This design was run with modified .lib files in place of the original ASAP7 PDK's. Gate delays, capacitances and power were changed (see the excerpt below), so these are not the results of the original ASAP7. The PDK's .lef, .gds and wire RC files are unchanged.

`src/rtl/dilithium_pkg.sv`:
```
// ============================================================================
// Module      : dilithium_pkg
// Description : Shared Dilithium constants and reduction mode encodings.
// Revision    : 1.0 - initial release
// ============================================================================
`default_nettype none

package dilithium_pkg;

  localparam logic signed [31:0] c_q         = 32'sd8380417;
  localparam logic signed [31:0] c_round     = 32'sd4194304;
  localparam int                 c_n_default = 256;

  typedef enum logic [1:0] {
    MODE_CADDQ    = 2'd0,
    MODE_REDUCE32 = 2'd1,
    MODE_FREEZE   = 2'd2,
    MODE_RSVD     = 2'd3
  } mode_e;

endpackage

`default_nettype wire

```
`src/rtl/coeff_reduce.sv`:
```
// ============================================================================
// Module      : coeff_reduce
// Description : Per-coefficient reduction; stage 0 = REDUCE32, stage 1 = CADDQ.
// Revision    : 1.0 - initial release
// ============================================================================
`default_nettype none

module coeff_reduce
  import dilithium_pkg::*;
(
  input  logic [31:0] a,
  input  logic [1:0]  mode,
  input  logic        stage,
  output logic [31:0] r
);

  logic signed [31:0] w_a;
  logic signed [31:0] w_t;
  logic signed [31:0] w_red;
  logic signed [31:0] w_cadd;
  logic               w_do_red;
  logic               w_do_cadd;

  always_comb begin
    w_a       = a;
    w_t       = (w_a + c_round) >>> 23;
    w_red     = w_a - w_t * c_q;
    w_cadd    = w_a + (w_a[31] ? c_q : 32'sd0);
    w_do_red  = (mode == MODE_REDUCE32) || (mode == MODE_FREEZE);
    // Reserved encoding falls through to the conditional add.
    w_do_cadd = (mode != MODE_REDUCE32);
    if (stage) begin
      r = w_do_cadd ? w_cadd : a;
    end else begin
      r = w_do_red ? w_red : a;
    end
  end

endmodule

`default_nettype wire

```
`src/rtl/poly_reduce_stream.sv`:
```
// ============================================================================
// Module      : poly_reduce_stream
// Description : Two-stage streaming polynomial reducer (REDUCE32 -> CADDQ).
// Revision    : 1.0 - initial release
// ============================================================================
`default_nettype none

module poly_reduce_stream
  import dilithium_pkg::*;
#(
  parameter int LANES = 8,
  parameter int N     = c_n_default
) (
  input  logic                  clk,
  input  logic                  rst_n,
  input  logic [1:0]            mode,
  input  logic                  in_valid,
  output logic                  in_ready,
  input  logic [32*LANES-1:0]   in_data,
  output logic                  out_valid,
  input  logic                  out_ready,
  output logic [32*LANES-1:0]   out_data,
  output logic                  out_last,
  output logic                  busy
);

  localparam int BEATS = N / LANES;
  localparam int CNT_W = (BEATS > 1) ? $clog2(BEATS) : 1;
  localparam logic [CNT_W-1:0] C_LAST_BEAT = CNT_W'(BEATS - 1);

  logic [CNT_W-1:0]      r_beat_cnt;
  logic [1:0]            r_mode;
  logic                  r_s1_valid;
  logic                  r_s1_last;
  logic [1:0]            r_s1_mode;
  logic [32*LANES-1:0]   r_s1_data;
  logic                  r_out_valid;
  logic                  r_out_last;
  logic [32*LANES-1:0]   r_out_data;

  logic                  w_advance;
  logic                  w_accept;
  logic                  w_is_last;
  logic [1:0]            w_beat_mode;
  logic [32*LANES-1:0]   w_s1_next;
  logic [32*LANES-1:0]   w_s2_next;

  assign w_advance   = !r_out_valid || out_ready;
  assign w_accept    = in_valid && w_advance;
  assign w_is_last   = (r_beat_cnt == C_LAST_BEAT);
  // Beat 0 sees the live mode; later beats use the copy latched at beat 0.
  assign w_beat_mode = (r_beat_cnt == '0) ? mode : r_mode;

  assign in_ready  = w_advance;
  assign out_valid = r_out_valid;
  assign out_last  = r_out_last;
  assign out_data  = r_out_data;
  assign busy      = (r_beat_cnt != '0) || r_s1_valid || r_out_valid;

  for (genvar k = 0; k < LANES; k++) begin : g_lanes
    coeff_reduce u_stage1 (
      .a     (in_data[32*k +: 32]),
      .mode  (w_beat_mode),
      .stage (1'b0),
      .r     (w_s1_next[32*k +: 32])
    );
    coeff_reduce u_stage2 (
      .a     (r_s1_data[32*k +: 32]),
      .mode  (r_s1_mode),
      .stage (1'b1),
      .r     (w_s2_next[32*k +: 32])
    );
  end

  always_ff @(posedge clk or negedge rst_n) begin
    if (!rst_n) begin
      r_beat_cnt  <= '0;
      r_mode      <= '0;
      r_s1_valid  <= 1'b0;
      r_s1_last   <= 1'b0;
      r_s1_mode   <= '0;
      r_s1_data   <= '0;
      r_out_valid <= 1'b0;
      r_out_last  <= 1'b0;
      r_out_data  <= '0;
    end else begin
      if (w_accept) begin
        r_beat_cnt <= w_is_last ? '0 : r_beat_cnt + 1'b1;
        if (r_beat_cnt == '0) begin
          r_mode <= mode;
        end
      end
      // Whole pipeline moves together; an empty input slot becomes a bubble.
      if (w_advance) begin
        r_s1_valid  <= w_accept;
        r_s1_last   <= w_accept && w_is_last;
        r_s1_mode   <= w_beat_mode;
        r_s1_data   <= w_s1_next;
        r_out_valid <= r_s1_valid;
        r_out_last  <= r_s1_last;
        r_out_data  <= w_s2_next;
      end
    end
  end

endmodule

`default_nettype wire

```
`config.mk`:
```
export PLATFORM = asap7
export DESIGN_NAME = poly_reduce_stream
export DESIGN_NICKNAME = d
export VERILOG_FILES = /design/src/rtl/dilithium_pkg.sv /design/src/rtl/coeff_reduce.sv /design/src/rtl/poly_reduce_stream.sv
export SDC_FILE = /design/constraint.sdc
export NUM_CORES = 2
export LEC_CHECK = 0
export BUFFER_PORTS_ARGS = -buffer_cell BUFx4_ASAP7_75t_R
export CAP_MARGIN = 30
export CORE_ASPECT_RATIO = 0.5
export CORE_MARGIN = 1
export CORE_UTILIZATION = 51
export CORNER = WC
export CTS_CLUSTER_DIAMETER = 5
export DETAILED_ROUTE_END_ITERATION = 6
export GPL_TIMING_DRIVEN = 0
export HOLD_SLACK_MARGIN = 5.0
export PLACE_DENSITY = 0.84
export SYNTH_ARGS = -nofsm -noshare
export SYNTH_HDL_FRONTEND = slang
export SYNTH_HIERARCHICAL = 1
export SYNTH_MINIMUM_KEEP_SIZE = 0
export SYNTH_SLANG_ARGS = --single-unit
export WC_NLDM_LIB_FILES = /design/modified/asap7sc7p5t_AO_RVT_SS_nldm_211120.lib /design/modified/asap7sc7p5t_INVBUF_RVT_SS_nldm_220122.lib /design/modified/asap7sc7p5t_OA_RVT_SS_nldm_211120.lib /design/modified/asap7sc7p5t_SIMPLE_RVT_SS_nldm_211120.lib /design/modified/asap7sc7p5t_SEQ_RVT_SS_nldm_220123.lib
```
`constraint.sdc`:
```
# times in ps, capacitances in fF
create_clock -name clk -period 1110 [get_ports clk]
set_input_delay 111 -clock clk [delete_from_list [all_inputs] [get_ports clk]]
set_output_delay 111 -clock clk [all_outputs]
set_load 5 [all_outputs]
```
`asap7_excerpts/config.mk`:
```
# Excerpt of asap7/config.mk
# A value set with ?= is a default, which the design's own settings replace.
export DONT_USE_CELLS          = *x1p*_ASAP7* *xp*_ASAP7*
export DONT_USE_CELLS          += SDF* ICG*
export PLACE_DENSITY ?= 0.60
export MIN_ROUTING_LAYER       ?= M2
export MIN_CLK_ROUTING_LAYER   ?= M4
export MAX_ROUTING_LAYER       ?= M7
```
`asap7_excerpts/tech.lef`:
```
# Excerpt of asap7/lef/asap7_tech_1x_201209.lef
LAYER M2
  TYPE ROUTING ;
  DIRECTION HORIZONTAL ;
  WIDTH 0.018 ;
  PITCH 0.045 0.036 ;
END M2
LAYER M3
  TYPE ROUTING ;
  DIRECTION VERTICAL ;
  PITCH 0.036 ;
  WIDTH 0.018 ;
END M3
LAYER M4
  TYPE ROUTING ;
  DIRECTION HORIZONTAL ;
  PITCH 0.048 ;
  WIDTH 0.024 ;
END M4
LAYER M5
  TYPE ROUTING ;
  DIRECTION VERTICAL ;
  PITCH 0.048 ;
  WIDTH 0.024 ;
END M5
LAYER M6
  TYPE ROUTING ;
  DIRECTION HORIZONTAL ;
  PITCH 0.064 ;
  WIDTH 0.032 ;
END M6
LAYER M7
  TYPE ROUTING ;
  DIRECTION VERTICAL ;
  PITCH 0.064 ;
  WIDTH 0.032 ;
  TYPE ROUTING ;
  DIRECTION VERTICAL ;
END M7
# Excerpt of asap7/lef/asap7sc7p5t_28_R_1x_220121a.lef
SITE asap7sc7p5t
  CLASS CORE ;
  SIZE 0.054 BY 0.270 ;
END asap7sc7p5t
```
`asap7_excerpts/setRC.tcl`:
```
# Excerpt of asap7/setRC.tcl
# Resistance in kohm and capacitance in fF, per um of wire. Final timing uses extracted values instead.
set_layer_rc -layer M2 -resistance 4.62311E-02 -capacitance 1.84542E-01
set_layer_rc -layer M3 -resistance 3.63251E-02 -capacitance 1.53955E-01
set_layer_rc -layer M4 -resistance 2.03083E-02 -capacitance 1.89434E-01
set_layer_rc -layer M5 -resistance 1.93005E-02 -capacitance 1.71593E-01
set_layer_rc -layer M6 -resistance 1.18619E-02 -capacitance 1.76146E-01
set_layer_rc -layer M7 -resistance 1.25311E-02 -capacitance 1.47030E-01
set_wire_rc -signal -resistance 3.23151E-02 -capacitance 1.73323E-01
set_wire_rc -clock -resistance 5.13971E-02 -capacitance 1.44549E-01
```
`asap7_excerpts/modified/cells.lib`:
```
/* Modified .lib (not the original ASAP7 values) */
/* An excerpt, not the whole library; the values are the modified ones that the flow read. Cells:
   for some kinds of gate, the type with the most instances after synthesis. Some cells of the worst
   setup path after layout are included. Delay tables are given for some arcs of that path, cut to
   the rows and columns near its slews and loads. Of an arc's conditions, only those that set its
   delay on the path are kept. Further tables are examples, with their first few index points only.
   All files have the units and conditions of the first. Everything else is left out. */
/* /design/modified/asap7sc7p5t_AO_RVT_SS_nldm_211120.lib (modified) */
library (asap7sc7p5t_AO_RVT_SS_nldm_211120) {
  delay_model : table_lookup;
  capacitive_load_unit (1,ff);
  leakage_power_unit : "1pW";
  time_unit : "1ps";
  voltage_unit : "1V";
  nom_voltage : 0.63;
  lu_table_template (delay_template_7x7_x1) {
    variable_1 : input_net_transition;
    variable_2 : total_output_net_capacitance;
  }
  power_lut_template (power_template_7x7_x1) {
    variable_1 : input_transition_time;
    variable_2 : total_output_net_capacitance;
  }
  cell (AO21x1_ASAP7_75t_R) {
    area : 0.08748;
    leakage_power () {
      value : 1579.61;
    }
    pin (Y) {
      direction : output;
      function : "(A1 * A2) + (B)";
      timing () {
        related_pin : "A1";
        timing_sense : positive_unate;
        timing_type : combinational;
        cell_rise (delay_template_7x7_x1) {
          index_1 ("10, 20, 40");
          index_2 ("0.72, 1.44, 2.88, 5.76");
          values ( \
            "16.245, 19.5355, 25.5934, 37.3097", \
            "17.7746, 21.0436, 27.1035, 38.8227", \
            "20.5175, 23.8275, 29.9159, 41.6642" \
          );
        }
      }
      internal_power () {
        related_pin : "B";
        when : "(!A1 * !A2)";
        rise_power (power_template_7x7_x1) {
          index_1 ("5, 10");
          index_2 ("0.72, 1.44");
          values ( \
            "0.135411, 0.139853", \
            "0.131488, 0.136102" \
          );
        }
      }
    }
    pin (A1) {
      direction : input;
      capacitance : 0.560812;
      rise_capacitance : 0.560812;
      fall_capacitance : 0.552695;
    }
    pin (A2) {
      direction : input;
      capacitance : 0.575795;
      rise_capacitance : 0.575535;
      fall_capacitance : 0.575795;
    }
    pin (B) {
      direction : input;
      capacitance : 0.576764;
      rise_capacitance : 0.572622;
      fall_capacitance : 0.576764;
    }
  }
}
/* /design/modified/asap7sc7p5t_INVBUF_RVT_SS_nldm_220122.lib (modified) */
library (asap7sc7p5t_INVBUF_RVT_SS_nldm_211120) {
  lu_table_template (delay_template_7x7_x1) {
    variable_1 : input_net_transition;
    variable_2 : total_output_net_capacitance;
  }
  cell (BUFx2_ASAP7_75t_R) {
    area : 0.0729;
    leakage_power () {
      value : 2640.26;
    }
    pin (Y) {
      direction : output;
      function : "A";
    }
    pin (A) {
      direction : input;
      capacitance : 0.63819;
      rise_capacitance : 0.63819;
      fall_capacitance : 0.638033;
    }
  }
  cell (BUFx3_ASAP7_75t_R) {
    area : 0.08748;
    pin (Y) {
      direction : output;
      function : "A";
      timing () {
        related_pin : "A";
        timing_sense : positive_unate;
        timing_type : combinational;
        cell_fall (delay_template_7x7_x1) {
          index_1 ("10, 20, 40, 80");
          index_2 ("1.44, 2.88");
          values ( \
            "18.7667, 21.1711", \
            "21.3613, 23.7682", \
            "26.2978, 28.6863", \
            "33.8201, 36.4376" \
          );
        }
      }
    }
    pin (A) {
      direction : input;
      capacitance : 0.740511;
      rise_capacitance : 0.740447;
      fall_capacitance : 0.740511;
    }
  }
  cell (INVx1_ASAP7_75t_R) {
    area : 0.04374;
    leakage_power () {
      value : 784.945;
    }
    pin (Y) {
      direction : output;
      function : "!A";
      timing () {
        related_pin : "A";
        timing_sense : negative_unate;
        timing_type : combinational;
        cell_rise (delay_template_7x7_x1) {
          index_1 ("20, 40");
          index_2 ("0.72, 1.44, 2.88");
          values ( \
            "12.168, 16.023, 23.4525", \
            "16.1342, 21.461, 29.5246" \
          );
        }
      }
    }
    pin (A) {
      direction : input;
      capacitance : 0.636643;
      rise_capacitance : 0.636643;
      fall_capacitance : 0.635923;
    }
  }
}
/* /design/modified/asap7sc7p5t_OA_RVT_SS_nldm_211120.lib (modified) */
library (asap7sc7p5t_OA_RVT_SS_nldm_211120) {
  lu_table_template (delay_template_7x7_x1) {
    variable_1 : input_net_transition;
    variable_2 : total_output_net_capacitance;
  }
  cell (OA21x2_ASAP7_75t_R) {
    area : 0.10206;
    leakage_power () {
      value : 1771.93;
    }
    pin (Y) {
      direction : output;
      function : "(A1 * B) + (A2 * B)";
      timing () {
        related_pin : "A1";
        timing_sense : positive_unate;
        timing_type : combinational;
        cell_rise (delay_template_7x7_x1) {
          index_1 ("10, 20, 40");
          index_2 ("2.88, 5.76, 11.52");
          values ( \
            "24.4001, 30.9848, 43.3031", \
            "26.6261, 33.2158, 45.5369", \
            "30.8648, 37.4041, 49.7257" \
          );
        }
      }
    }
    pin (A1) {
      direction : input;
      capacitance : 0.446314;
      rise_capacitance : 0.442248;
      fall_capacitance : 0.446314;
    }
    pin (A2) {
      direction : input;
      capacitance : 0.472344;
      rise_capacitance : 0.472344;
      fall_capacitance : 0.471666;
    }
    pin (B) {
      direction : input;
      capacitance : 0.462499;
      rise_capacitance : 0.462499;
      fall_capacitance : 0.457226;
    }
  }
}
/* /design/modified/asap7sc7p5t_SIMPLE_RVT_SS_nldm_211120.lib (modified) */
library (asap7sc7p5t_SIMPLE_RVT_SS_nldm_211120) {
  lu_table_template (delay_template_7x7_x1) {
    variable_1 : input_net_transition;
    variable_2 : total_output_net_capacitance;
  }
  power_lut_template (power_template_7x7_x1) {
    variable_1 : input_transition_time;
    variable_2 : total_output_net_capacitance;
  }
  cell (AND2x2_ASAP7_75t_R) {
    area : 0.08748;
    leakage_power () {
      value : 1829.35;
    }
    pin (Y) {
      direction : output;
      function : "(A * B)";
    }
    pin (A) {
      direction : input;
      capacitance : 0.545945;
      rise_capacitance : 0.545945;
      fall_capacitance : 0.533328;
    }
    pin (B) {
      direction : input;
      capacitance : 0.598273;
      rise_capacitance : 0.597663;
      fall_capacitance : 0.598273;
    }
  }
  cell (AND3x1_ASAP7_75t_R) {
    area : 0.08748;
    pin (Y) {
      direction : output;
      function : "(A * B * C)";
      timing () {
        related_pin : "C";
        timing_sense : positive_unate;
        timing_type : combinational;
        cell_rise (delay_template_7x7_x1) {
          index_1 ("20, 40, 80");
          index_2 ("0.72, 1.44, 2.88");
          values ( \
            "32.9634, 38.1291, 47.1425", \
            "36.2857, 41.4715, 50.4664", \
            "41.6603, 46.9913, 56.2273" \
          );
        }
      }
    }
    pin (A) {
      direction : input;
      capacitance : 0.669375;
      rise_capacitance : 0.667396;
      fall_capacitance : 0.669375;
    }
    pin (B) {
      direction : input;
      capacitance : 0.623582;
      rise_capacitance : 0.623582;
      fall_capacitance : 0.61242;
    }
    pin (C) {
      direction : input;
      capacitance : 0.622618;
      rise_capacitance : 0.622618;
      fall_capacitance : 0.6093;
    }
  }
  cell (FAx1_ASAP7_75t_R) {
    area : 0.20412;
    leakage_power () {
      value : 3650.07;
    }
    pin (CON) {
      direction : output;
      function : "(!A * !B) + (!A * !CI) + (!B * !CI)";
    }
    pin (SN) {
      direction : output;
      function : "(A * B * !CI) + (A * !B * CI) + (!A * B * CI) + (!A * !B * !CI)";
      timing () {
        related_pin : "CON";
        timing_sense : negative_unate;
        timing_type : combinational_fall;
        when : "(A * B * !CI)";
        cell_fall (delay_template_7x7_x1) {
          index_1 ("20, 40, 80, 160, 320");
          index_2 ("0.72, 1.44, 2.88");
          values ( \
            "16.0318, 20.4683, 29.1579", \
            "21.3792, 26.8398, 35.7948", \
            "28.5118, 36.0578, 47.8788", \
            "37.7296, 48.3205, 64.6233", \
            "50.2053, 64.7648, 87.6349" \
          );
        }
      }
    }
    pin (A) {
      direction : input;
      capacitance : 1.78231;
      rise_capacitance : 1.78231;
      fall_capacitance : 1.77881;
    }
    pin (B) {
      direction : input;
      capacitance : 1.95016;
      rise_capacitance : 1.94908;
      fall_capacitance : 1.95016;
    }
    pin (CI) {
      direction : input;
      capacitance : 1.47987;
      rise_capacitance : 1.47499;
      fall_capacitance : 1.47987;
    }
  }
  cell (NAND2x1_ASAP7_75t_R) {
    area : 0.08748;
    leakage_power () {
      value : 1152.49;
    }
    pin (Y) {
      direction : output;
      function : "(!A) + (!B)";
    }
    pin (A) {
      direction : input;
      capacitance : 1.03589;
      rise_capacitance : 1.03589;
      fall_capacitance : 0.99951;
    }
    pin (B) {
      direction : input;
      capacitance : 1.03538;
      rise_capacitance : 1.03527;
      fall_capacitance : 1.03538;
    }
  }
  cell (NAND2x2_ASAP7_75t_R) {
    area : 0.1458;
    pin (Y) {
      direction : output;
      function : "(!A) + (!B)";
      timing () {
        related_pin : "A";
        timing_sense : negative_unate;
        timing_type : combinational;
        cell_fall (delay_template_7x7_x1) {
          index_1 ("10, 20, 40");
          index_2 ("1.44, 2.88");
          values ( \
            "10.4893, 13.3433", \
            "12.7539, 15.8", \
            "15.9172, 19.5986" \
          );
        }
      }
    }
    pin (A) {
      direction : input;
      capacitance : 2.00617;
      rise_capacitance : 2.00617;
      fall_capacitance : 1.93797;
    }
    pin (B) {
      direction : input;
      capacitance : 2.14026;
      rise_capacitance : 2.14026;
      fall_capacitance : 2.13768;
    }
  }
  cell (NOR2x1_ASAP7_75t_R) {
    area : 0.08748;
    leakage_power () {
      value : 1650.09;
    }
    pin (Y) {
      direction : output;
      function : "(!A * !B)";
      timing () {
        related_pin : "A";
        timing_sense : negative_unate;
        timing_type : combinational;
        cell_rise (delay_template_7x7_x1) {
          index_1 ("5, 10");
          index_2 ("0.72, 1.44, 2.88");
          values ( \
            "11.4347, 15.2477, 22.7907", \
            "12.773, 16.6143, 24.1883" \
          );
        }
      }
    }
    pin (A) {
      direction : input;
      capacitance : 1.18466;
      rise_capacitance : 1.1505;
      fall_capacitance : 1.18466;
    }
    pin (B) {
      direction : input;
      capacitance : 1.20412;
      rise_capacitance : 1.20412;
      fall_capacitance : 1.20195;
    }
  }
  cell (OR3x1_ASAP7_75t_R) {
    area : 0.08748;
    leakage_power () {
      value : 1273.84;
    }
    pin (Y) {
      direction : output;
      function : "(A) + (B) + (C)";
      timing () {
        related_pin : "A";
        timing_sense : positive_unate;
        timing_type : combinational;
        cell_fall (delay_template_7x7_x1) {
          index_1 ("5, 10, 20");
          index_2 ("0.72, 1.44, 2.88");
          values ( \
            "46.7227, 53.1103, 63.5915", \
            "47.5748, 53.9854, 64.4644", \
            "50.143, 56.552, 67.0155" \
          );
        }
      }
    }
    pin (A) {
      direction : input;
      capacitance : 0.620572;
      rise_capacitance : 0.620572;
      fall_capacitance : 0.619736;
    }
    pin (B) {
      direction : input;
      capacitance : 0.57732;
      rise_capacitance : 0.569869;
      fall_capacitance : 0.57732;
    }
    pin (C) {
      direction : input;
      capacitance : 0.577909;
      rise_capacitance : 0.567814;
      fall_capacitance : 0.577909;
    }
  }
  cell (TIEHIx1_ASAP7_75t_R) {
    area : 0.04374;
    leakage_power () {
      value : 0.835105;
    }
    pin (H) {
      direction : output;
      function : "1";
    }
  }
  cell (XNOR2x2_ASAP7_75t_R) {
    area : 0.16038;
    leakage_power () {
      value : 4526.34;
    }
    pin (Y) {
      direction : output;
      function : "(A * B) + (!A * !B)";
      timing () {
        related_pin : "B";
        timing_sense : negative_unate;
        timing_type : combinational;
        when : "!A";
        cell_fall (delay_template_7x7_x1) {
          index_1 ("10, 20");
          index_2 ("1.44, 2.88");
          values ( \
            "45.5213, 50.3454", \
            "48.1183, 52.9326" \
          );
        }
      }
      internal_power () {
        related_pin : "B";
        when : "!A";
        rise_power (power_template_7x7_x1) {
          index_1 ("5, 10, 20");
          index_2 ("1.44, 2.88, 5.76");
          values ( \
            "0.550336, 0.558188, 0.565789", \
            "0.5453, 0.552986, 0.560616", \
            "0.540332, 0.548064, 0.555731" \
          );
        }
      }
    }
    pin (A) {
      direction : input;
      capacitance : 0.84806;
      rise_capacitance : 0.847294;
      fall_capacitance : 0.84806;
    }
    pin (B) {
      direction : input;
      capacitance : 0.807264;
      rise_capacitance : 0.807264;
      fall_capacitance : 0.727229;
    }
  }
}
/* /design/modified/asap7sc7p5t_SEQ_RVT_SS_nldm_220123.lib (modified) */
library (asap7sc7p5t_SEQ_RVT_SS_nldm_220123) {
  lu_table_template (delay_template_7x7) {
    variable_1 : input_net_transition;
    variable_2 : total_output_net_capacitance;
  }
  power_lut_template (passive_power_template_7x1) {
    variable_1 : input_transition_time;
  }
  cell (DFFASRHQNx1_ASAP7_75t_R) {
    area : 0.37908;
    leakage_power () {
      value : 5325.84;
    }
    pin (QN) {
      direction : output;
      function : "IQN";
      timing () {
        related_pin : "CLK";
        timing_sense : non_unate;
        timing_type : rising_edge;
        cell_rise (delay_template_7x7) {
          index_1 ("5, 10");
          index_2 ("0.72, 1.44, 2.88");
          values ( \
            "76.1652, 84.3773, 97.9946", \
            "78.0256, 86.2526, 99.866" \
          );
        }
      }
    }
    pin (CLK) {
      direction : input;
      capacitance : 0.381904;
      rise_capacitance : 0.381904;
      fall_capacitance : 0.381388;
      internal_power () {
        when : "(!D * !RESETN * !SETN * !QN)";
        rise_power (passive_power_template_7x1) {
          index_1 ("5, 10");
          values ( \
            "0.231372, 0.229659" \
          );
        }
      }
    }
    pin (D) {
      direction : input;
      capacitance : 0.464474;
      rise_capacitance : 0.464474;
      fall_capacitance : 0.45909;
    }
    pin (RESETN) {
      direction : input;
      capacitance : 0.619542;
      rise_capacitance : 0.619542;
      fall_capacitance : 0.616938;
    }
    pin (SETN) {
      direction : input;
      capacitance : 0.903241;
      rise_capacitance : 0.903241;
      fall_capacitance : 0.902792;
    }
    ff (IQN,IQNN) {
      clear : "!SETN";
      clocked_on : "CLK";
      next_state : "!D";
      preset : "!RESETN";
    }
  }
}
```
Results with the modified .lib:
# Yosys cells after proc, flatten, opt, wreduce, memory -nomap -nowiden
# Cells that the tools add are included.
[totals]
ff_bits = 525
input_bits = 262
elab_cells = 81
[classes]
n_addsub = 25
multipliers = 8
n_eq_ne = 4
n_mux = 26
reduce_logical = 9
[op_table]
columns = ["operator", "count"]
rows = [
  ["$mux 32", 16],
  ["$add 32x24->32 const B", 8],
  ["$add 32x32->32", 8],
  ["$mul 9x24->32 const B", 8],
  ["$sub 32x32->32", 8],
  ["$mux 23", 8],
  ["$add 5x1->5 const B", 1],
  ["$eq 5x5->1 const B", 1],
  ["$logic_not 5->1", 1],
  ["$mux 5", 1],
  ["$reduce_bool 5->1", 1],
  ["$logic_or 1x1->1", 4],
  ["$eq 2x1->1 const B", 1],
  ["$eq 2x2->1 const B", 1],
  ["$logic_and 1x1->1", 2],
  ["$mux 2", 1],
  ["$ne 2x1->1 const B", 1],
  ["$logic_not 1->1", 1],
]

# Logic depth before layout (Yosys ltp)
[logic_depth]
depth_word = 5
mapped_depth = 24
mapped_depth_nobuf = 20

# Cells and area by module
# The synthesis kept the hierarchy.
[modules_own_cells]
columns = ["module", "n_inst", "cells_per_inst", "area_each_um2", "seq_area_each_um2"]
rows = [
  ["coeff_reduce (g_lanes[0].u_stage2 ...)", 8, 617, 67.418, 0.000],
  ["poly_reduce_stream", 1, 2215, 325.324, 199.017],
  ["coeff_reduce (g_lanes[0].u_stage1 ...)", 4, 550, 61.003, 0.000],
  ["coeff_reduce (g_lanes[6].u_stage2 ...)", 2, 578, 63.073, 0.000],
  ["coeff_reduce (g_lanes[7].u_stage1)", 1, 596, 66.310, 0.000],
  ["coeff_reduce (g_lanes[6].u_stage1)", 1, 591, 66.018, 0.000],
]

# Least setup slack after synthesis
# Ideal clock, no wire load.
[synth_timing]
path_type = "input to register"
from = "input in_data[118]"
to = "register r_s1_data[121]"
setup_ps = 33.1
arrival_time_ps = 1230.4
required_ps = 1076.9
setup_slack_ps = -153.5
cell_stages = 17
path_cell_list = "BUFx3 > AND3x1 > BUFx2 > AND2x2 > XNOR2x2 > FAx1 > FAx1 > FAx1 > FAx1 > FAx1 > XOR2x2 > AND3x1 > AND3x1 > AO211x2 > AO22x2 > OR2x2 > AO21x1"
[synth_between]
elab_chain_cells = 4
[synth_lines]
columns = ["element", "line", "text"]
rows = [
  ["start: declaration", "poly_reduce_stream.sv:19", "input logic [32*LANES-1:0] in_data,"],
  ["$add 32x24->32", "coeff_reduce.sv:26", "w_t = (w_a + c_round) >>> 23;"],
  ["$mul 9x24->32", "coeff_reduce.sv:27", "w_red = w_a - w_t * c_q;"],
  ["$sub 32x32->32 (*)", "coeff_reduce.sv:27", ""],
  ["$mux 32 (*)", "coeff_reduce.sv:35", "r = w_do_red ? w_red : a;"],
  ["via w_s1_next[121]", "poly_reduce_stream.sv:45", "logic [32*LANES-1:0] w_s1_next;"],
  ["end signal: assignment", "poly_reduce_stream.sv:98", "r_s1_data <= w_s1_next;"],
  ["end: declaration", "poly_reduce_stream.sv:36", "logic [32*LANES-1:0] r_s1_data;"],
]
# The timed path passes the listed nets; every way through them passes the cells marked *.
# A chain may end at the register's enable or synchronous reset.

# Worst setup path after layout
[layout_timing]
from = "input in_data[88]"
to = "register r_s1_data[95]"
# The elaborated chain is that of the path after synthesis.

# Use of the excerpt's cells after synthesis
[synth_cell_usage]
columns = ["lib_cell", "count", "area_um2"]
rows = [
  ["INVx1", 1583, 69.240],
  ["AO21x1", 1341, 117.311],
  ["AND2x2", 1050, 91.854],
  ["XNOR2x2", 921, 147.710],
  ["AND3x1", 573, 50.126],
  ["BUFx2", 571, 41.626],
  ["DFFASRHQNx1", 525, 199.017],
  ["FAx1", 480, 97.978],
  ["NAND2x1", 474, 41.466],
  ["OA21x2", 468, 47.764],
  ["OR3x1", 401, 35.079],
  ["NOR2x1", 310, 27.119],
  ["BUFx3", 39, 3.412],
  ["TIEHIx1", 1, 0.044],
  ["types not in the excerpt (44)", 2957, 397.407],
  ["all cells", 11694, 1367.152],
]

# Slew, load and delay along the final worst setup path
# Extracted parasitics: loads include the wires, and delays are computed at the effective capacitance, not at the whole load.
[layout_path_start]
path_type = "input to register"
input_arrival_ps = 111.0
[layout_path_arcs]
columns = ["lib_cell", "arc", "edge_in_out", "input_wire_delay_ps", "in_slew_ps", "load_fF", "arc_delay_ps", "t_out_ps"]
rows = [
  ["BUFx4", "A -> Y", "rise -> rise", 0.0, 0.1, 7.92, 29.2, 140.2],
  ["AND3x1", "C -> Y", "rise -> rise", 0.7, 28.1, 0.84, 35.1, 176.1],
  ["BUFx3", "A -> Y", "rise -> rise", 0.1, 19.0, 9.12, 31.1, 207.2],
  ["AND2x2", "B -> Y", "rise -> rise", 1.5, 36.8, 0.90, 31.7, 240.4],
  ["XNOR2x2", "B -> Y", "rise -> fall", 0.0, 13.7, 1.97, 48.2, 288.6],
  ["FAx1", "A -> CON", "fall -> rise", 0.2, 18.9, 2.13, 45.8, 334.6],
  ["FAx1", "CON -> SN", "rise -> fall", 0.0, 80.7, 0.78, 29.2, 363.8],
  ["BUFx3", "A -> Y", "fall -> fall", 0.1, 39.5, 2.83, 28.4, 392.2],
  ["FAx1", "A -> CON", "fall -> rise", 0.2, 12.5, 4.41, 69.9, 462.2],
  ["FAx1", "CON -> SN", "rise -> fall", 0.0, 139.4, 0.87, 37.3, 499.6],
  ["BUFx2", "A -> Y", "fall -> fall", 0.1, 44.7, 2.73, 32.2, 531.9],
  ["FAx1", "A -> SN", "fall -> fall", 0.3, 15.7, 2.07, 90.3, 622.4],
  ["FAx1", "B -> SN", "fall -> fall", 0.2, 91.9, 2.53, 121.4, 744.0],
  ["FAx1", "B -> CON", "fall -> rise", 0.5, 111.0, 0.93, 55.0, 799.5],
  ["FAx1", "CON -> SN", "rise -> fall", 0.0, 70.3, 0.79, 27.4, 826.9],
  ["BUFx2", "A -> Y", "fall -> fall", 0.1, 45.1, 2.61, 32.0, 858.9],
  ["XOR2x2", "A -> Y", "fall -> rise", 0.2, 15.3, 2.86, 48.8, 908.0],
  ["AND3x4", "A -> Y", "rise -> rise", 0.3, 26.8, 3.51, 38.8, 947.0],
  ["NAND2x2", "A -> Y", "rise -> fall", 0.4, 21.7, 2.55, 15.3, 962.7],
  ["OR3x1", "A -> Y", "fall -> fall", 0.2, 18.4, 0.74, 49.9, 1012.8],
  ["INVx1", "A -> Y", "fall -> rise", 0.0, 21.7, 0.62, 12.0, 1024.8],
  ["AO21x1", "A1 -> Y", "rise -> rise", 0.0, 12.8, 2.06, 22.5, 1047.3],
  ["OA21x2", "A1 -> Y", "rise -> rise", 0.1, 22.9, 5.91, 33.2, 1080.7],
  ["OR2x2", "B -> Y", "rise -> rise", 1.7, 34.8, 2.35, 45.4, 1127.8],
  ["AO21x1", "A1 -> Y", "rise -> rise", 0.8, 27.8, 0.50, 17.9, 1146.4],
]
[layout_capture]
arrival_time_ps = 1146.4
required_ps = 1166.2
setup_slack_ps = 19.8

Results with the modified .lib:
==> results.md <==
- Cell Count, Final, Fillers Out: 13.34k
- Ys Warns: 48
- # rows: 135
- Clk slew on worst S/H paths: 12 ps
- Hold Path Class: in -> async
- Top FF cell, synth: DFFASRHQNx1
- Synthesis-stage register bit count: 525
- Crit Path Class: in -> reg
- Final setup violation count: 0
- Final WL: 35.73 mm
- DPL Wire Length: 29.56 mm
- Register area share after synthesis: 0.1456
- IO buf count: 457
- Filler instances: 12.87k
- Tot GR Track Use: 0.1428
- Routability cong.: 0.6525
- FFs w/ async S/R, synth: 1.000
- Drt pass-1 iters: 5
- Die area: 2904 µm²
- Residual DRC: 0
- Most frequent cells in the layout: INVx1 (1580), AO21x1 (1339), AND2x2 (1042), XNOR2x2 (921), BUFx2 (603)
- Detailed-routed wire length on M3: 17.91 mm
- Mapped Area: 1367 µm²
- Nets: 13.62k
- Share of layout cells above drive strength 1: 0.4178
- Yosys top cell by area: DFFASRHQNx1
- Post-synth top area share: 0.1456
- R2R Setup Slk: 415 ps
- IO Pins: 522
- Vias/cell: 8.354
- Gate Count Post-Synth: 11.69k
- Worst Path Required: 1166 ps
- Fin crit share: 0.9822
- Starting Density: 0.5126
- Area contributors post-synth: DFFASRHQNx1 (15%), XNOR2x2 (11%), AO21x1 (8.6%)
- Post-Route Utilization: 0.5667
- Worst Reg-to-Reg Cells: 14
- Die Height: 38.61 µm
- Wire per inst: 2.678 µm
- First-pass GRT wire length: 53.68 mm
- GRT Residual Overflow: 0
- Crit. End Element: register
- Max Slew Vio Count: 0
- Placed insts: 13.13k
- Layout overhead on the synthesized area: 10.54%
- CP startpoint kind: input pin
- Clk_skew: 15.32 ps
- First DRT Iteration DRCs: 2913
- Antenna violation net count after detailed routing: 0
- Via Count: 111.5k
- Max Cap Viol: 0
- Ant diodes: 0
- Status: completed
- Worst endpoint data arrival time: 1146 ps
- Vias in the first global route: 99.47k
- Slew headroom: 0.1088
- Worst Path Max Fanout: 10
- Tmin final: 1090 ps
- Clock Latency Late Sink: 105 ps
- RR Endpoint: out_data[236]
- Crit Reg-Reg Startpoint: r_s1_mode[1]
- Cell variety after synth: 58
- WL M2: 10.84 mm
- Worst Tran Pin Value: 285.2 ps
- Clock root buffer: BUFx16f
- CTS tree: done
- CTS Buf Count: 75
- Core area: 2667 µm²
- CTS sink count: 525
- Post-Syn Area per Cell: 0.1169 µm²
- Clock buffer depth: 3
- Largest net degree at the start of global routing: 130
- H-tree depth: 3
- M4 WL: 4.819 mm
- Die width: 75.22 µm
- Most common library cell in the layout ignoring fill and taps: INVx1
- Final Hold Vio Count: 0
- Fmax: 0.9173 GHz
[critical path, cell delays in order]
cell and delay [ps]:
BUFx4 29, AND3x1 35, BUFx3 31, AND2x2 32, XNOR2x2 48, FAx1 75
BUFx3 28, FAx1 107, BUFx2 32, FAx1 90, FAx1 121, FAx1 82
BUFx2 32, XOR2x2 49, AND3x4 39, NAND2x2 15, OR3x1 50, INVx1 12
AO21x1 23, OA21x2 33, OR2x2 45, AO21x1 18
[cells in the mapped netlist (41+ instances only)]
cell            n
AND2x2       1050
AND3x1        573
AND4x1        190
AO211x2        80
AO21x1       1341
AO221x1       110
AO32x1        115
AOI211x1      106
AOI21x1       185
AOI22x1        51
BUFx2         571
DFFASRHQNx1   525
FAx1          480
INVx1        1583
MAJx2         160
NAND2x1       474
NAND3x1        81
NOR2x1        310
OA211x2       341
OA21x2        468
OA222x2        42
OA22x2         48
OAI21x1       196
OR2x2         325
OR3x1         401
OR4x1         106
OR5x1          60
XNOR2x1        41
XNOR2x2       921
XOR2x2        413
[worst max path at each step]
| stage | from | endpoint |
|---|---|---|
| 3_3_place_gp | in_data[123] | r_s1_data[121] |
| 5_1_grt | in_data[88] | r_s1_data[95] |
| 3_5_place_dp | in_data[214] | r_s1_data[221] |
| 4_1_cts | in_data[246] | r_s1_data[251] |
| 2_1_floorplan | in_data[249] | r_s1_data[250] |
| 6_report | in_data[88] | r_s1_data[95] |
[cell families after synthesis]
| logic type | Yosys count | share of synthesized area |
|---|---|---|
| flops | 525 | 0.1456 |
| compound gates | 3232 | 0.2679 |
| simple gates | 3640 | 0.2465 |
| buf+inv | 2280 | 0.09122 |
| xor+xnor | 1375 | 0.1617 |
| fa+ha+maj | 640 | 0.08702 |
| other cells | 2 | 0.00006399 |
[metal layers]
metal,vias to the layer above,part of all wire,global-route usage
M7,-,0.000028,0
M6,2,0.00045,0
M5,20,0.060,0.05034
M4,1169,0.13,0.03388
M3,9226,0.50,0.3030
M2,60650,0.30,0.3089
M1,40400,-,-
[registers in the layout (all words and copies together), names as in the netlist]
| register | count |
|---|---|
| r_s1_last | 1 |
| r_s1_valid | 1 |
| out_last | 1 |
| r_s1_mode | 2 |
| r_mode | 2 |
| out_valid | 1 |
| r_s1_data | 256 |
| r_beat_cnt | 5 |
| out_data | 256 |
[what timing repair did]
item                                    in CTS  in global routing
setup buffers                               50                 28
hold buffers                                 2                  0
endpoints found under the hold margin       23                  0
gates cloned                                 0                  0
pin swaps                                   29                 30
endpoints found under the setup margin      87                 70
resized for setup                            0                  1
[metrics by stage]
stage	hold WS, ps	worst slack [ps]	setup TNS, ps	area [µm²]
finish	31.67	19.80	0	1511
global route	23.83	-22.20	-119.3	1511
CTS	6.706	2.851	0	1509
detailed placement	79.84	-223.5	-16574	1459
global placement	80.32	-208.1	-15361	1455
floorplan	76.91	-93.97	-4213	1396
[cell type report]
class / instances / area, µm² / share of cell area
Multi-Input combinational cell: 8887 / 1046 / 0.6920
Clock buffer: 95 / 36.01 / 0.02383
Tap cell: 407 / 11.87 / 0.007853
Sequential cell: 525 / 199.0 / 0.1317
Timing Repair Buffer: 550 / 57.20 / 0.03785
Tie cell: 557 / 24.36 / 0.01612
Buffer: 682 / 56.76 / 0.03756
Inverter: 1598 / 70.54 / 0.04667
Clock inverter: 43 / 9.725 / 0.006435
Power is left out: the tool's default activity adds up to more than one toggle a clock period on the data nets, which glitch-free logic cannot reach.
